### src/rtl/fetch_pkg.sv
// Shared types and constants for the instruction fetch front end.
// Latency: n/a (types only).
// Backpressure: n/a (types only).
// Contents: XLEN, NOP_INSTR, FSM state encoding, buffered {pc, instr} entry type.
package fetch_pkg;
   localparam int XLEN = 32;
   localparam logic [XLEN-1:0] NOP_INSTR = 32'h0000_0013;

   typedef enum logic [1:0] {
      IDLE  = 2'd0,
      RUN   = 2'd1,
      FLUSH = 2'd2
   } state_e;

   typedef struct packed {
      logic [XLEN-1:0] pc;
      logic [XLEN-1:0] instr;
   } fetch_entry_t;
endpackage

### src/rtl/fetch_if.sv
// Bundle of the fetch unit's memory, redirect and decode-side signals.
// Latency: n/a (wires only).
// Backpressure: imem_ready throttles requests; dec_ready throttles the decode handshake.
// Modports: master = fetch unit (drives imem_req/addr, dec_*), slave = memory/execute/decode side.
interface fetch_if;
   import fetch_pkg::*;

   logic            imem_req;
   logic [XLEN-1:0] imem_addr;
   logic            imem_ready;
   logic            imem_rvalid;
   logic [XLEN-1:0] imem_rdata;
   logic            redirect_valid;
   logic [XLEN-1:0] redirect_pc;
   logic            dec_valid;
   logic [XLEN-1:0] dec_instr;
   logic [XLEN-1:0] dec_pc;
   logic            dec_ready;

   modport master (
      output imem_req, imem_addr, dec_valid, dec_instr, dec_pc,
      input  imem_ready, imem_rvalid, imem_rdata, redirect_valid, redirect_pc, dec_ready
   );

   modport slave (
      input  imem_req, imem_addr, dec_valid, dec_instr, dec_pc,
      output imem_ready, imem_rvalid, imem_rdata, redirect_valid, redirect_pc, dec_ready
   );
endinterface

### src/rtl/fetch_fifo.sv
// Synchronous FIFO of {pc, instr} entries with a whole-buffer flush.
// Latency: a pushed entry appears on head_dat the cycle after the push (no bypass).
// Backpressure: a push into a full FIFO is accepted only alongside a pop; flush beats push and pop.
// Ports: clk/rst, flush, push/push_dat, pop, head_dat (valid when count != 0), count.
module fetch_fifo import fetch_pkg::*; #(
   parameter int DEPTH = 2
) (
   input  logic                     clk,
   input  logic                     rst,
   input  logic                     flush,
   input  logic                     push,
   input  fetch_entry_t             push_dat,
   input  logic                     pop,
   output fetch_entry_t             head_dat,
   output logic [$clog2(DEPTH):0]   count
);
   localparam int AW = $clog2(DEPTH);
   localparam logic [AW:0] FULL = (AW+1)'(DEPTH);

   fetch_entry_t  mem_q [DEPTH];
   fetch_entry_t  mem_d [DEPTH];
   logic [AW-1:0] wr_q, wr_d, rd_q, rd_d;
   logic [AW:0]   cnt_q, cnt_d;
   logic          do_push, do_pop;

   assign do_pop  = pop & (cnt_q != '0);
   assign do_push = push & ((cnt_q != FULL) | do_pop);

   always_comb begin
      mem_d = mem_q;
      wr_d  = wr_q;
      rd_d  = rd_q;
      cnt_d = cnt_q;
      if (flush) begin
         wr_d  = '0;
         rd_d  = '0;
         cnt_d = '0;
      end else begin
         if (do_push) begin
            mem_d[wr_q] = push_dat;
            wr_d        = wr_q + 1'b1;
         end
         if (do_pop) rd_d = rd_q + 1'b1;
         cnt_d = cnt_q + (AW+1)'(do_push) - (AW+1)'(do_pop);
      end
   end

   always_ff @(posedge clk or posedge rst) begin
      if (rst) begin
         mem_q <= '{default: '0};
         wr_q  <= '0;
         rd_q  <= '0;
         cnt_q <= '0;
      end else begin
         mem_q <= mem_d;
         wr_q  <= wr_d;
         rd_q  <= rd_d;
         cnt_q <= cnt_d;
      end
   end

   assign head_dat = mem_q[rd_q];
   assign count    = cnt_q;
endmodule

### src/rtl/fetch_unit.sv
// Instruction fetch front end: owns the PC, issues in-order imem requests, buffers {pc, instr} for decode.
// Latency: with a 1-cycle memory, request in cycle N -> dec_valid in N+2; steady state one instruction per cycle.
// Backpressure: requests stop once in-flight plus buffered entries would exceed FIFO_DEPTH; dec_ready pops the head.
// Ports: clk, rst (async, active-high), bus (fetch_if.master); with FETCH_PERF_EN defined, also
//        perf_fetched / perf_redirects (32-bit wrapping counts of pops and redirects).
module fetch_unit import fetch_pkg::*; #(
   parameter logic [XLEN-1:0] RESET_PC   = 32'h0000_0000,
   parameter int              FIFO_DEPTH = 2
) (
   input  logic      clk,
   input  logic      rst,
   fetch_if.master   bus
`ifdef FETCH_PERF_EN
   ,
   output logic [XLEN-1:0] perf_fetched,
   output logic [XLEN-1:0] perf_redirects
`endif
);
   localparam int AW = $clog2(FIFO_DEPTH);
   localparam int CW = AW + 1;
   localparam logic [CW:0] OCC_MAX = (CW+1)'(FIFO_DEPTH);

   state_e          state_q, state_d;
   logic [XLEN-1:0] pc_q, pc_d;
   logic [XLEN-1:0] pcq_q [FIFO_DEPTH];
   logic [XLEN-1:0] pcq_d [FIFO_DEPTH];
   logic [AW-1:0]   pcq_wr_q, pcq_wr_d, pcq_rd_q, pcq_rd_d;
   logic [CW-1:0]   outstanding_q, outstanding_d;
   logic [CW-1:0]   drop_cnt_q, drop_cnt_d;
   logic [CW-1:0]   fifo_cnt;
   logic [CW:0]     occ;
   fetch_entry_t    fifo_head, fifo_wdat;
   logic            redir, dec_vld, pop, resp, drop, keep, req, issue, fifo_push;

   assign redir   = bus.redirect_valid;
   assign dec_vld = (fifo_cnt != '0);
   assign pop     = dec_vld & bus.dec_ready & ~redir;
   // A response with nothing outstanding is a protocol error and is ignored outright.
   assign resp    = bus.imem_rvalid & (outstanding_q != '0);
   assign drop    = resp & (drop_cnt_q != '0);
   assign keep    = resp & ~drop;
   // The slot freed by this cycle's pop counts as credit, so a 1-cycle memory sustains one fetch per cycle.
   assign occ     = {1'b0, outstanding_q} + {1'b0, fifo_cnt} - {{CW{1'b0}}, pop};
   assign req     = (state_q == RUN) & ~redir & (occ < OCC_MAX);
   assign issue   = req & bus.imem_ready;
   assign fifo_push = keep & ~redir;
   assign fifo_wdat = {pcq_q[pcq_rd_q], bus.imem_rdata};

   always_comb begin
      state_d       = state_q;
      pc_d          = pc_q;
      pcq_d         = pcq_q;
      pcq_wr_d      = pcq_wr_q;
      pcq_rd_d      = pcq_rd_q;
      outstanding_d = outstanding_q + CW'(issue) - CW'(resp);
      drop_cnt_d    = drop_cnt_q;

      if (issue) begin
         pcq_d[pcq_wr_q] = pc_q;
         pcq_wr_d        = pcq_wr_q + 1'b1;
         pc_d            = pc_q + XLEN'(4);
      end
      if (keep) pcq_rd_d = pcq_rd_q + 1'b1;
      if (drop) drop_cnt_d = drop_cnt_q - 1'b1;

      // Every request still in flight after this cycle belongs to the old path and must be discarded.
      if (redir) begin
         pc_d       = bus.redirect_pc & ~XLEN'(3);
         pcq_rd_d   = pcq_wr_d;
         drop_cnt_d = outstanding_d;
      end

      unique case (state_q)
         IDLE:    state_d = RUN;
         RUN:     if (redir && drop_cnt_d != '0) state_d = FLUSH;
         FLUSH:   if (drop_cnt_d == '0) state_d = RUN;
         default: state_d = IDLE;
      endcase
   end

   always_ff @(posedge clk or posedge rst) begin
      if (rst) begin
         state_q       <= IDLE;
         pc_q          <= RESET_PC;
         pcq_q         <= '{default: '0};
         pcq_wr_q      <= '0;
         pcq_rd_q      <= '0;
         outstanding_q <= '0;
         drop_cnt_q    <= '0;
      end else begin
         state_q       <= state_d;
         pc_q          <= pc_d;
         pcq_q         <= pcq_d;
         pcq_wr_q      <= pcq_wr_d;
         pcq_rd_q      <= pcq_rd_d;
         outstanding_q <= outstanding_d;
         drop_cnt_q    <= drop_cnt_d;
      end
   end

   fetch_fifo #(.DEPTH(FIFO_DEPTH)) u_fifo (
      .clk      (clk),
      .rst      (rst),
      .flush    (redir),
      .push     (fifo_push),
      .push_dat (fifo_wdat),
      .pop      (pop),
      .head_dat (fifo_head),
      .count    (fifo_cnt)
   );

   assign bus.imem_req  = req;
   assign bus.imem_addr = pc_q;
   assign bus.dec_valid = dec_vld;
   assign bus.dec_pc    = dec_vld ? fifo_head.pc : '0;
   assign bus.dec_instr = dec_vld ? fifo_head.instr : NOP_INSTR;

`ifdef FETCH_PERF_EN
   logic [XLEN-1:0] perf_fetched_q, perf_fetched_d;
   logic [XLEN-1:0] perf_redirects_q, perf_redirects_d;

   always_comb begin
      perf_fetched_d   = perf_fetched_q + XLEN'(pop);
      perf_redirects_d = perf_redirects_q + XLEN'(redir);
   end

   always_ff @(posedge clk or posedge rst) begin
      if (rst) begin
         perf_fetched_q   <= '0;
         perf_redirects_q <= '0;
      end else begin
         perf_fetched_q   <= perf_fetched_d;
         perf_redirects_q <= perf_redirects_d;
      end
   end

   assign perf_fetched   = perf_fetched_q;
   assign perf_redirects = perf_redirects_q;
`endif
endmodule

### src/flat_wrapper.sv
// flat-port wrapper written by rule: the top's interface ports become plain ports
module fetch_unit_flat import fetch_pkg::*;
#(
   parameter logic [XLEN-1:0] RESET_PC   = 32'h0000_0000,
   parameter int              FIFO_DEPTH = 2
)
  (clk, rst, bus_imem_req, bus_imem_addr, bus_dec_valid, bus_dec_instr, bus_dec_pc, bus_imem_ready, bus_imem_rvalid, bus_imem_rdata, bus_redirect_valid, bus_redirect_pc, bus_dec_ready);
  fetch_if bus_i ();
  input  logic clk;
  input  logic rst;
  output wire logic [$bits(bus_i.imem_req)-1:0] bus_imem_req;
  output wire logic [$bits(bus_i.imem_addr)-1:0] bus_imem_addr;
  output wire logic [$bits(bus_i.dec_valid)-1:0] bus_dec_valid;
  output wire logic [$bits(bus_i.dec_instr)-1:0] bus_dec_instr;
  output wire logic [$bits(bus_i.dec_pc)-1:0] bus_dec_pc;
  input wire logic [$bits(bus_i.imem_ready)-1:0] bus_imem_ready;
  input wire logic [$bits(bus_i.imem_rvalid)-1:0] bus_imem_rvalid;
  input wire logic [$bits(bus_i.imem_rdata)-1:0] bus_imem_rdata;
  input wire logic [$bits(bus_i.redirect_valid)-1:0] bus_redirect_valid;
  input wire logic [$bits(bus_i.redirect_pc)-1:0] bus_redirect_pc;
  input wire logic [$bits(bus_i.dec_ready)-1:0] bus_dec_ready;
  assign bus_imem_req = bus_i.imem_req;
  assign bus_imem_addr = bus_i.imem_addr;
  assign bus_dec_valid = bus_i.dec_valid;
  assign bus_dec_instr = bus_i.dec_instr;
  assign bus_dec_pc = bus_i.dec_pc;
  assign bus_i.imem_ready = bus_imem_ready;
  assign bus_i.imem_rvalid = bus_imem_rvalid;
  assign bus_i.imem_rdata = bus_imem_rdata;
  assign bus_i.redirect_valid = bus_redirect_valid;
  assign bus_i.redirect_pc = bus_redirect_pc;
  assign bus_i.dec_ready = bus_dec_ready;
  fetch_unit #(.RESET_PC(RESET_PC), .FIFO_DEPTH(FIFO_DEPTH)) u_core (.clk(clk), .rst(rst), .bus(bus_i));
endmodule
### config.mk
export PLATFORM = ihp-sg13g2
export DESIGN_NAME = fetch_unit_flat
export DESIGN_NICKNAME = d
export VERILOG_FILES = /design/src/rtl/fetch_pkg.sv /design/src/rtl/fetch_if.sv /design/src/rtl/fetch_fifo.sv /design/src/rtl/fetch_unit.sv /design/src/flat_wrapper.sv
export SDC_FILE = /design/constraint.sdc
export NUM_CORES = 1
export LEC_CHECK = 0
export ABC_AREA = 1
export BUFFER_PORTS_ARGS = -buffer_cell sg13g2_buf_2
export CAP_MARGIN = 20
export CORE_MARGIN = 20
export CORE_UTILIZATION = 40
export DETAILED_ROUTE_END_ITERATION = 6
export GPL_ROUTABILITY_DRIVEN = 0
export PLACE_DENSITY_LB_ADDON = 0.15
export SKIP_LAST_GASP = 1
export SYNTH_ARGS = -nofsm -noshare
export SYNTH_HDL_FRONTEND = slang
export SYNTH_SLANG_ARGS = --single-unit
### constraint.sdc
create_clock -name clk -period 13.7 [get_ports clk]
set_input_delay 4.11 -clock clk [delete_from_list [all_inputs] [get_ports clk]]
set_output_delay 4.11 -clock clk [all_outputs]
set_load 0.005 [all_outputs]
==> results of run 1 <==
-- worst min-delay path, stage by stage (launching register included) --
cell      delay, ns
dfrbpq_1       0.17
nand2_1        0.04
o21ai_1        0.04
-- flip-flops by register name, summed over array words and instances, names as in the netlist --
| signal | flops |
|---|---|
| u_core.bus.imem_addr | 30 |
| u_core.drop_cnt_q | 2 |
| u_core.outstanding_q | 2 |
| u_core.pcq_q | 60 |
| u_core.pcq_rd_q | 1 |
| u_core.pcq_wr_q | 1 |
| u_core.state_q | 2 |
| u_core.u_fifo.count | 2 |
| u_core.u_fifo.mem_q | 124 |
| u_core.u_fifo.rd_q | 1 |
| u_core.u_fifo.wr_q | 1 |
-- power by group through the flow --
stage	Sequential (mW)	Combinational, mW	Clock [mW]
after floorplan	1.31	0.291	0
after global placement	1.32	0.400	0
after detailed placement	1.32	0.406	0
after CTS	1.31	0.410	0.605
after global routing	1.33	0.462	0.629
final	1.31	0.401	0.596
-- final cells by class --
class,instances,share of cell area
clock buffers,42,0.0751
repair buffers,297,0.108
tie cells,4,0.00128
multi-input cells,679,0.296
inverters,138,0.0333
flip-flops and latches,226,0.487
-- metrics by stage --
step | power [mW] | area [um2] | std cells
floorplan | 1.60 | 19200 | 1131
global placement | 1.72 | 21000 | 1344
detailed placement | 1.73 | 21000 | 1344
CTS | 2.33 | 22700 | 1386
global route | 2.42 | 22700 | 1386
finish | 2.31 | 22700 | 1386
-- worst paths after layout --
| kind | slack [ns] | cells past startpoint | end |
|---|---|---|---|
| setup / recovery | 4.77 | 7 | bus_imem_req |
| max in group asynchronous | 8.13 | 8 | u_core.u_fifo.mem_q[29]$_DFFE_PP0P_ |
| min in group asynchronous | 4.14 | 2 | u_core.bus.imem_addr[28]$_DFFE_PP0P_ |
| setup reg to reg | 10.94 | 14 | u_core.bus.imem_addr[27]$_DFFE_PP0P_ |
| hold reg to reg | 0.29 | 2 | u_core.pcq_q[61]$_DFFE_PP0P_ |
| hold / removal | 0.29 | 2 | u_core.pcq_q[61]$_DFFE_PP0P_ |
-- routing by layer --
metal / routed length [um] / vias to the layer above / global-route usage
Metal1: - / 4448 / -
Metal2: 17400 / 3637 / 0.157
Metal3: 18800 / 33 / 0.133
Metal4: 188 / 0 / 0
Metal5: 0 / - / 0
-- cell usage in the layout, fill, tap and decap left out, types with 5 or more instances in the layout --
cell type  synthesis  layout
dfrbpq_1         226     226
o21ai_1          173     173
nand2_1          167     167
buf_2              0     161
buf_1             82     136
inv_1            134     134
nor2_1            78      78
mux2_1            71      71
a21oi_1           67      67
buf_16             0      33
a221oi_1          31      31
a22oi_1           25      25
nand3_1           24      24
xnor2_1           15      15
buf_8              0       9
nor3_1             5       5
nor3_2             5       5
-- cells by family (layout without fill, tap and decap cells) --
logic type / after synthesis / in the layout / share of synthesized area
AO/OA/AOI/OAI: 300 / 300 / 0.154
AND/OR/NAND/NOR: 292 / 292 / 0.118
flip-flops: 226 / 226 / 0.577
buffers and inverters: 222 / 477 / 0.0720
multiplexers: 71 / 71 / 0.0671
XOR/XNOR: 16 / 16 / 0.0121
other: 1 / 4 / 0.000378
==> summary.txt, run 1 <==
status -> finished, final reports clean
diodes inserted -> 0
Setup CP Type -> primary input to primary output
drt wl/cell -> 26.3 um
Total GRT Usage -> 0.0720
Core Region -> 47100 um2
Comb power frac -> 0.174
I/O pin count -> 168
Detail Route Antenna Nets -> 0
number of global-route vias before repair -> 8809
pins over their fanout limit -> 0
fraction of layout cells with a size suffix above 1 -> 0.154
die area -> 67100 um2
Multi-input gate area -> 6730 um2
post-synth top area share -> 0.577
fin. max-slew vios -> 0
root buffer cell -> buf_8
Max FO, Critical Path -> 3
IO buf count -> 161
worst hold path type -> register to register
Max Freq -> 112 MHz
MaxCap Viol Count -> 0
Die Span X -> 259 um
Sw Pwr -> 0.488 mW
dpl hpwl -> 28.0 mm
Clk pwr share -> 0.258
Worst Tran Pin Value -> 0.442 ns
total number of vias -> 8118
Flop pwr share -> 0.568
Worst-path clk slew -> 0.02 ns
crit-path most repeated cell -> buf_2
fin util -> 0.483
Crit-path slowest cell -> a21oi_1
post-CTS setup buffers -> 0
Num CTS Buffers -> 38
# DRC -> 0
final WL -> 36.4 mm
pwr dens -> 101 nW/um2
Clock Tree Buf Depth -> 3
Commonest cells post-synth -> 226 x dfrbpq_1, 173 x o21ai_1, 167 x nand2_1
Clock Latency Late Sink -> 0.29 ns
Post-layout nets -> 1454
initial antenna violation count -> 0
# setup viols final -> 0
Final period util -> 0.652
Fillers -> 2724
TritonRoute pass-1 iters -> 4
WHS -> 0.286 ns
Crit path arrival time -> 4.82 ns
Die H -> 259 um
Sw Ratio -> 0.211
most numerous cell in the Yosys netlist -> dfrbpq_1
starting density of the core -> 0.408
largest cells by area after synthesis -> dfrbpq_1 58%, o21ai_1 8.2%, mux2_1 6.7%
RSZ-0062 raised after global routing -> no
critical path endpoint category -> primary output
register area share after synthesis -> 0.577
first-pass GRT wire length -> 56.7 mm
Post-CTS Hold Fix Bufs -> 0
internal power -> 1.82 mW
Req. time, crit path -> 9.59 ns
Reg area -> 11100 um2
Hold Crit Start -> u_core.pcq_q[61]$_DFFE_PP0P_
synthesized flop and latch total -> 226
P_leak -> 1660 nW
worst path cell trace -> buf_2 > inv_1 > nor2_1 > a21o_1 > nand4_1 > a21oi_1 > buf_2
Worst path max stage delay -> 0.15 ns
n_taps -> 0
Rel. slew slack -> 0.824
Crit path max-delay family -> compound AO/OA/AOI/OAI gates
CTS tree -> done
Post-Syn Instances -> 1128
clk sinks -> 226
Syn-to-layout area delta -> 18.5%
yosys warns -> 1
First DRT Iteration DRCs -> 274
gr ovfl total -> 0
Fin. Hold Viols -> 0
Worst R2R Start -> u_core.bus.imem_addr[2]$_DFFE_PP0P_
Post-Syn Area per Cell -> 17.0 um2
Max Clock Skew -> 0.00669 ns
crit path launch -> bus_dec_ready
Mapped Area -> 19200 um2
crit start category -> primary input
Cell variety after synth -> 24
post-route minimum period -> 8.93 ns
Fin Setup TNS -> 0 ns
setup ws final -> 4.77 ns
worst slack, placed -> 4.78 ns
CP Buf/Inv Count -> 3
vias per cell -> 5.86
largest net degree at the start of global routing -> 9
area leader, netlist -> dfrbpq_1
Peak VDD IR -> 1.34 mV
post_cts resized -> 0
Main synth FF type -> dfrbpq_1
# H-tree levels -> 3
# rows -> 57
No activity file was read; power rests on OpenSTA's default activity.
==> run 2: changes to the inputs <==
==> constraint.sdc (replaced) <==
create_clock -name clk -period 8.5 [get_ports clk]
set_input_delay 2.55 -clock clk [delete_from_list [all_inputs] [get_ports clk]]
set_output_delay 2.55 -clock clk [all_outputs]
set_load 0.005 [all_outputs]
==> summary.txt, run 2 (synthesized netlist as in run 1, its figures left out) <==
Largest register FFs -> 124
Core Region -> 47100 um2
Syn-to-layout area delta -> 18.6%
largest net degree at the start of global routing -> 9
Worst Tran Pin Value -> 0.531 ns
P_leak -> 1660 nW
die area -> 67100 um2
Die H -> 259 um
commonest cells after routing, fill and taps aside -> 226 x dfrbpq_1, 173 x o21ai_1, 167 x nand2_1
Clock Latency Late Sink -> 0.29 ns
n_taps -> 0
Crit path arrival time -> 3.26 ns
Largest Register -> u_core.u_fifo.mem_q
gr ovfl total -> 0
First DRT Iteration DRCs -> 393
fraction of layout cells with a size suffix above 1 -> 0.154
MaxCap Viol Count -> 0
I/O pin count -> 168
status -> finished, final reports clean
dpl hpwl -> 28.1 mm
most common library cell in the layout ignoring fill and taps -> dfrbpq_1
Post-CTS Hold Fix Bufs -> 0
post_cts resized -> 0
diodes inserted -> 0
# rows -> 57
Power Total -> 3.72 mW
Setup CP Type -> primary input to primary output
post-route minimum period -> 5.81 ns
final WL -> 36.6 mm
# setup viols final -> 0
worst hold path type -> register to register
number of global-route vias before repair -> 8766
Peak VDD IR -> 1.42 mV
Max Clock Skew -> 0.00671 ns
TritonRoute pass-1 iters -> 4
Num CTS Buffers -> 38
critical path endpoint category -> primary output
crit start category -> primary input
Total GRT Usage -> 0.0719
Detail Route Antenna Nets -> 0
drt wl/cell -> 26.3 um
reg2reg setup slack -> 5.67 ns
Max FO, Critical Path -> 3
post-CTS setup buffers -> 0
# DRC -> 0
IO buf count -> 161
Req. time, crit path -> 5.95 ns
CTS tree -> done
RSZ-0062 raised after global routing -> no
pins over their fanout limit -> 0
Post-layout nets -> 1456
Clock Tree Buf Depth -> 3
initial antenna violation count -> 0
Fin. Hold Viols -> 0
first-pass GRT wire length -> 56.9 mm
root buffer cell -> buf_8
vias per cell -> 5.86
total number of vias -> 8139
clk sinks -> 226
Fin Setup TNS -> 0 ns
fin. max-slew vios -> 0
starting density of the core -> 0.408
pwr dens -> 164 nW/um2
# H-tree levels -> 3
Final period util -> 0.683
Max Freq -> 172 MHz
Die Span X -> 259 um
Worst-path clk slew -> 0.02 ns
Rel. slew slack -> 0.788
[run 2: cell types whose count changed in the layout (fill, tap and decap cells not counted)]
cell,before,now
buf_1,136,138
[run 2: final timing paths]
check	from	endpoint	cells past startpoint
min reg2reg	u_core.pcq_q[10]$_DFFE_PP0P_	u_core.pcq_q[10]$_DFFE_PP0P_	2
max reg2reg	u_core.bus.imem_addr[2]$_DFFE_PP0P_	u_core.bus.imem_addr[28]$_DFFE_PP0P_	14
min	u_core.pcq_q[10]$_DFFE_PP0P_	u_core.pcq_q[10]$_DFFE_PP0P_	2
max in group asynchronous	rst	u_core.pcq_q[14]$_DFFE_PP0P_	7
min in group asynchronous	rst	u_core.u_fifo.mem_q[61]$_DFFE_PP0P_	2
max	bus_dec_ready	bus_imem_req	7
[run 2: per-stage QoR]
| step | hold WS (ns) | instance area, um2 | setup WS [ns] | std cells | utilization |
|---|---|---|---|---|---|
| after global routing | 0.296 | 22800 | 2.61 | 1388 | 0.484 |
| after CTS | 0.289 | 22800 | 2.68 | 1388 | 0.484 |
| after global placement | 0.277 | 21100 | 2.69 | 1346 | 0.447 |
| final | 0.285 | 22800 | 2.69 | 1388 | 0.484 |
| after floorplan | 0.268 | 19200 | 1.92 | 1131 | - |
| after detailed placement | 0.281 | 21100 | 2.69 | 1346 | 0.447 |
[run 2: layout make-up]
class | count | area [um2]
fill | 2739 | 24300
sequential | 226 | 11100
tie | 4 | 29.0
inverter | 138 | 758
multi-input combinational | 679 | 6730
clock buffer | 42 | 1710
timing repair buffer | 299 | 2460
[run 2: per-layer routing]
layer	part of all wire	global-route usage	wire, um	vias up
Metal4	0.0080	0	292	2
Metal5	0.00025	0	9	-
Metal1	-	-	-	4445
Metal3	0.51	0.133	18800	47
Metal2	0.48	0.156	17500	3645
[run 2: critical path: stages]
cell	delay (ns)
buf_2	0.06
inv_1	0.05
nor2_1	0.12
a21o_1	0.13
nand4_1	0.08
a21oi_1	0.15
buf_2	0.12
[run 2: power breakdown]
group / total [mW] / internal, mW / switching [mW]
logic: 0.648 / 0.306 / 0.342
clock network: 0.961 / 0.640 / 0.320
registers: 2.11 / 1.99 / 0.128
total: 3.72 / 2.93 / 0.789
==> run 3: changes to the inputs <==
==> constraint.sdc (replaced) <==
create_clock -name clk -period 5.8 [get_ports clk]
set_input_delay 1.74 -clock clk [delete_from_list [all_inputs] [get_ports clk]]
set_output_delay 1.74 -clock clk [all_outputs]
set_load 0.005 [all_outputs]
==> summary.txt, run 3 (synthesized netlist as in run 1, its figures left out) <==
Clk pwr share -> 0.258
Core Region -> 47100 um2
largest net degree at the start of global routing -> 9
Syn-to-layout area delta -> 18.5%
Clock Latency Late Sink -> 0.29 ns
fin. max-slew vios -> 0
worst r2r dst -> u_core.bus.imem_addr[27]$_DFFE_PP0P_
Power Total -> 5.44 mW
post-route minimum period -> 4.21 ns
pwr dens -> 239 nW/um2
IO buf count -> 161
Die Span X -> 259 um
post-CTS setup buffers -> 0
Max Clock Skew -> 0.00703 ns
TritonRoute pass-1 iters -> 4
Detail Route Antenna Nets -> 0
Worst R2R Start -> u_core.bus.imem_addr[2]$_DFFE_PP0P_
Total GRT Usage -> 0.0719
crit start category -> primary input
# H-tree levels -> 3
first-pass GRT wire length -> 56.9 mm
pins over their fanout limit -> 0
gr ovfl total -> 0
internal power -> 4.30 mW
Clock Tree Buf Depth -> 3
Req. time, crit path -> 4.06 ns
n_taps -> 0
# DRC -> 0
reg2reg setup slack -> 2.96 ns
fin util -> 0.483
initial antenna violation count -> 0
MaxCap Viol Count -> 0
worst hold path type -> register to register
cells on worst reg2reg path -> 14
Fin Setup TNS -> 0 ns
post_cts resized -> 0
commonest cells after routing, fill and taps aside -> 226 x dfrbpq_1, 173 x o21ai_1, 167 x nand2_1
Worst-path clk slew -> 0.02 ns
Sw Ratio -> 0.210
drt wl/cell -> 26.3 um
diodes inserted -> 0
Fin. Hold Viols -> 0
status -> finished, final reports clean
Worst Tran Pin Value -> 0.532 ns
Num CTS Buffers -> 38
Post-layout nets -> 1453
Rel. slew slack -> 0.788
Peak VDD IR -> 3.25 mV
clk sinks -> 226
Flop pwr share -> 0.569
fraction of layout cells with a size suffix above 1 -> 0.155
dpl hpwl -> 28.1 mm
Sw Pwr -> 1.14 mW
area post-placement -> 21000 um2
First DRT Iteration DRCs -> 268
most common library cell in the layout ignoring fill and taps -> dfrbpq_1
# rows -> 57
critical path endpoint category -> primary output
P_leak -> 1660 nW
Setup CP Type -> primary input to primary output
# setup viols final -> 0
Worst setup endpoint -> bus_imem_req
root buffer cell -> buf_8
total number of vias -> 8068
Final period util -> 0.726
Max FO, Critical Path -> 3
CTS tree -> done
number of global-route vias before repair -> 8806
Hold Crit Depth -> 2
Largest register FFs -> 124
die area -> 67100 um2
crit path launch -> bus_dec_ready
vias per cell -> 5.83
Post-CTS Hold Fix Bufs -> 0
Comb power frac -> 0.173
Largest Register -> u_core.u_fifo.mem_q
final instance area -> 22700 um2
final WL -> 36.5 mm
starting density of the core -> 0.408
Die H -> 259 um
I/O pin count -> 168
Max Freq -> 237 MHz
Crit path arrival time -> 2.47 ns
RSZ-0062 raised after global routing -> no
-- run 3: critical path: stages --
cell,delay [ns]
buf_2,0.06
inv_1,0.04
nor2_1,0.11
a21o_1,0.14
nand4_1,0.08
a21oi_1,0.17
buf_2,0.13
-- run 3: area by class of cell --
| cell class | count | area [um2] |
|---|---|---|
| Multi-Input combinational cell | 679 | 6730 |
| Tie cell | 4 | 29.0 |
| Clock buffer | 42 | 1710 |
| Timing Repair Buffer | 296 | 2440 |
| Fill cell | 2743 | 24300 |
| Sequential cell | 226 | 11100 |
| Inverter | 138 | 758 |
-- run 3: worst min-delay path by stage --
stage	startpoint	to	slack, ns
floorplan	u_core.pcq_q[34]$_DFFE_PP0P_	u_core.pcq_q[34]$_DFFE_PP0P_	0.27
global placement	u_core.pcq_q[48]$_DFFE_PP0P_	u_core.pcq_q[48]$_DFFE_PP0P_	0.28
detailed placement	u_core.pcq_q[45]$_DFFE_PP0P_	u_core.pcq_q[45]$_DFFE_PP0P_	0.28
CTS	u_core.pcq_q[45]$_DFFE_PP0P_	u_core.pcq_q[45]$_DFFE_PP0P_	0.29
global route	u_core.pcq_q[41]$_DFFE_PP0P_	u_core.pcq_q[41]$_DFFE_PP0P_	0.30
finish	u_core.pcq_q[60]$_DFFE_PP0P_	u_core.pcq_q[60]$_DFFE_PP0P_	0.29
-- run 3: power by group through the flow --
stage | clock (mW) | sequential (mW) | combinational (mW)
finish | 1.40 | 3.10 | 0.944
global route | 1.48 | 3.15 | 1.08
CTS | 1.42 | 3.10 | 0.962
detailed placement | 0 | 3.12 | 0.955
global placement | 0 | 3.11 | 0.942
floorplan | 0 | 3.09 | 0.688
-- run 3: metrics by stage --
| stage | hold WS, ns | setup slack [ns] | std cells |
|---|---|---|---|
| floorplan | 0.268 | 0.0277 | 1131 |
| global placement | 0.278 | 1.61 | 1343 |
| detailed placement | 0.281 | 1.59 | 1343 |
| CTS | 0.289 | 1.59 | 1385 |
| global route | 0.302 | 1.55 | 1385 |
| finish | 0.285 | 1.59 | 1385 |
-- run 3: routing by layer --
metal,up-vias,wire [um],GRT usage
Metal4,0,211,0
Metal5,-,0,0
Metal1,4443,-,-
Metal3,42,18700,0.132
Metal2,3583,17500,0.157
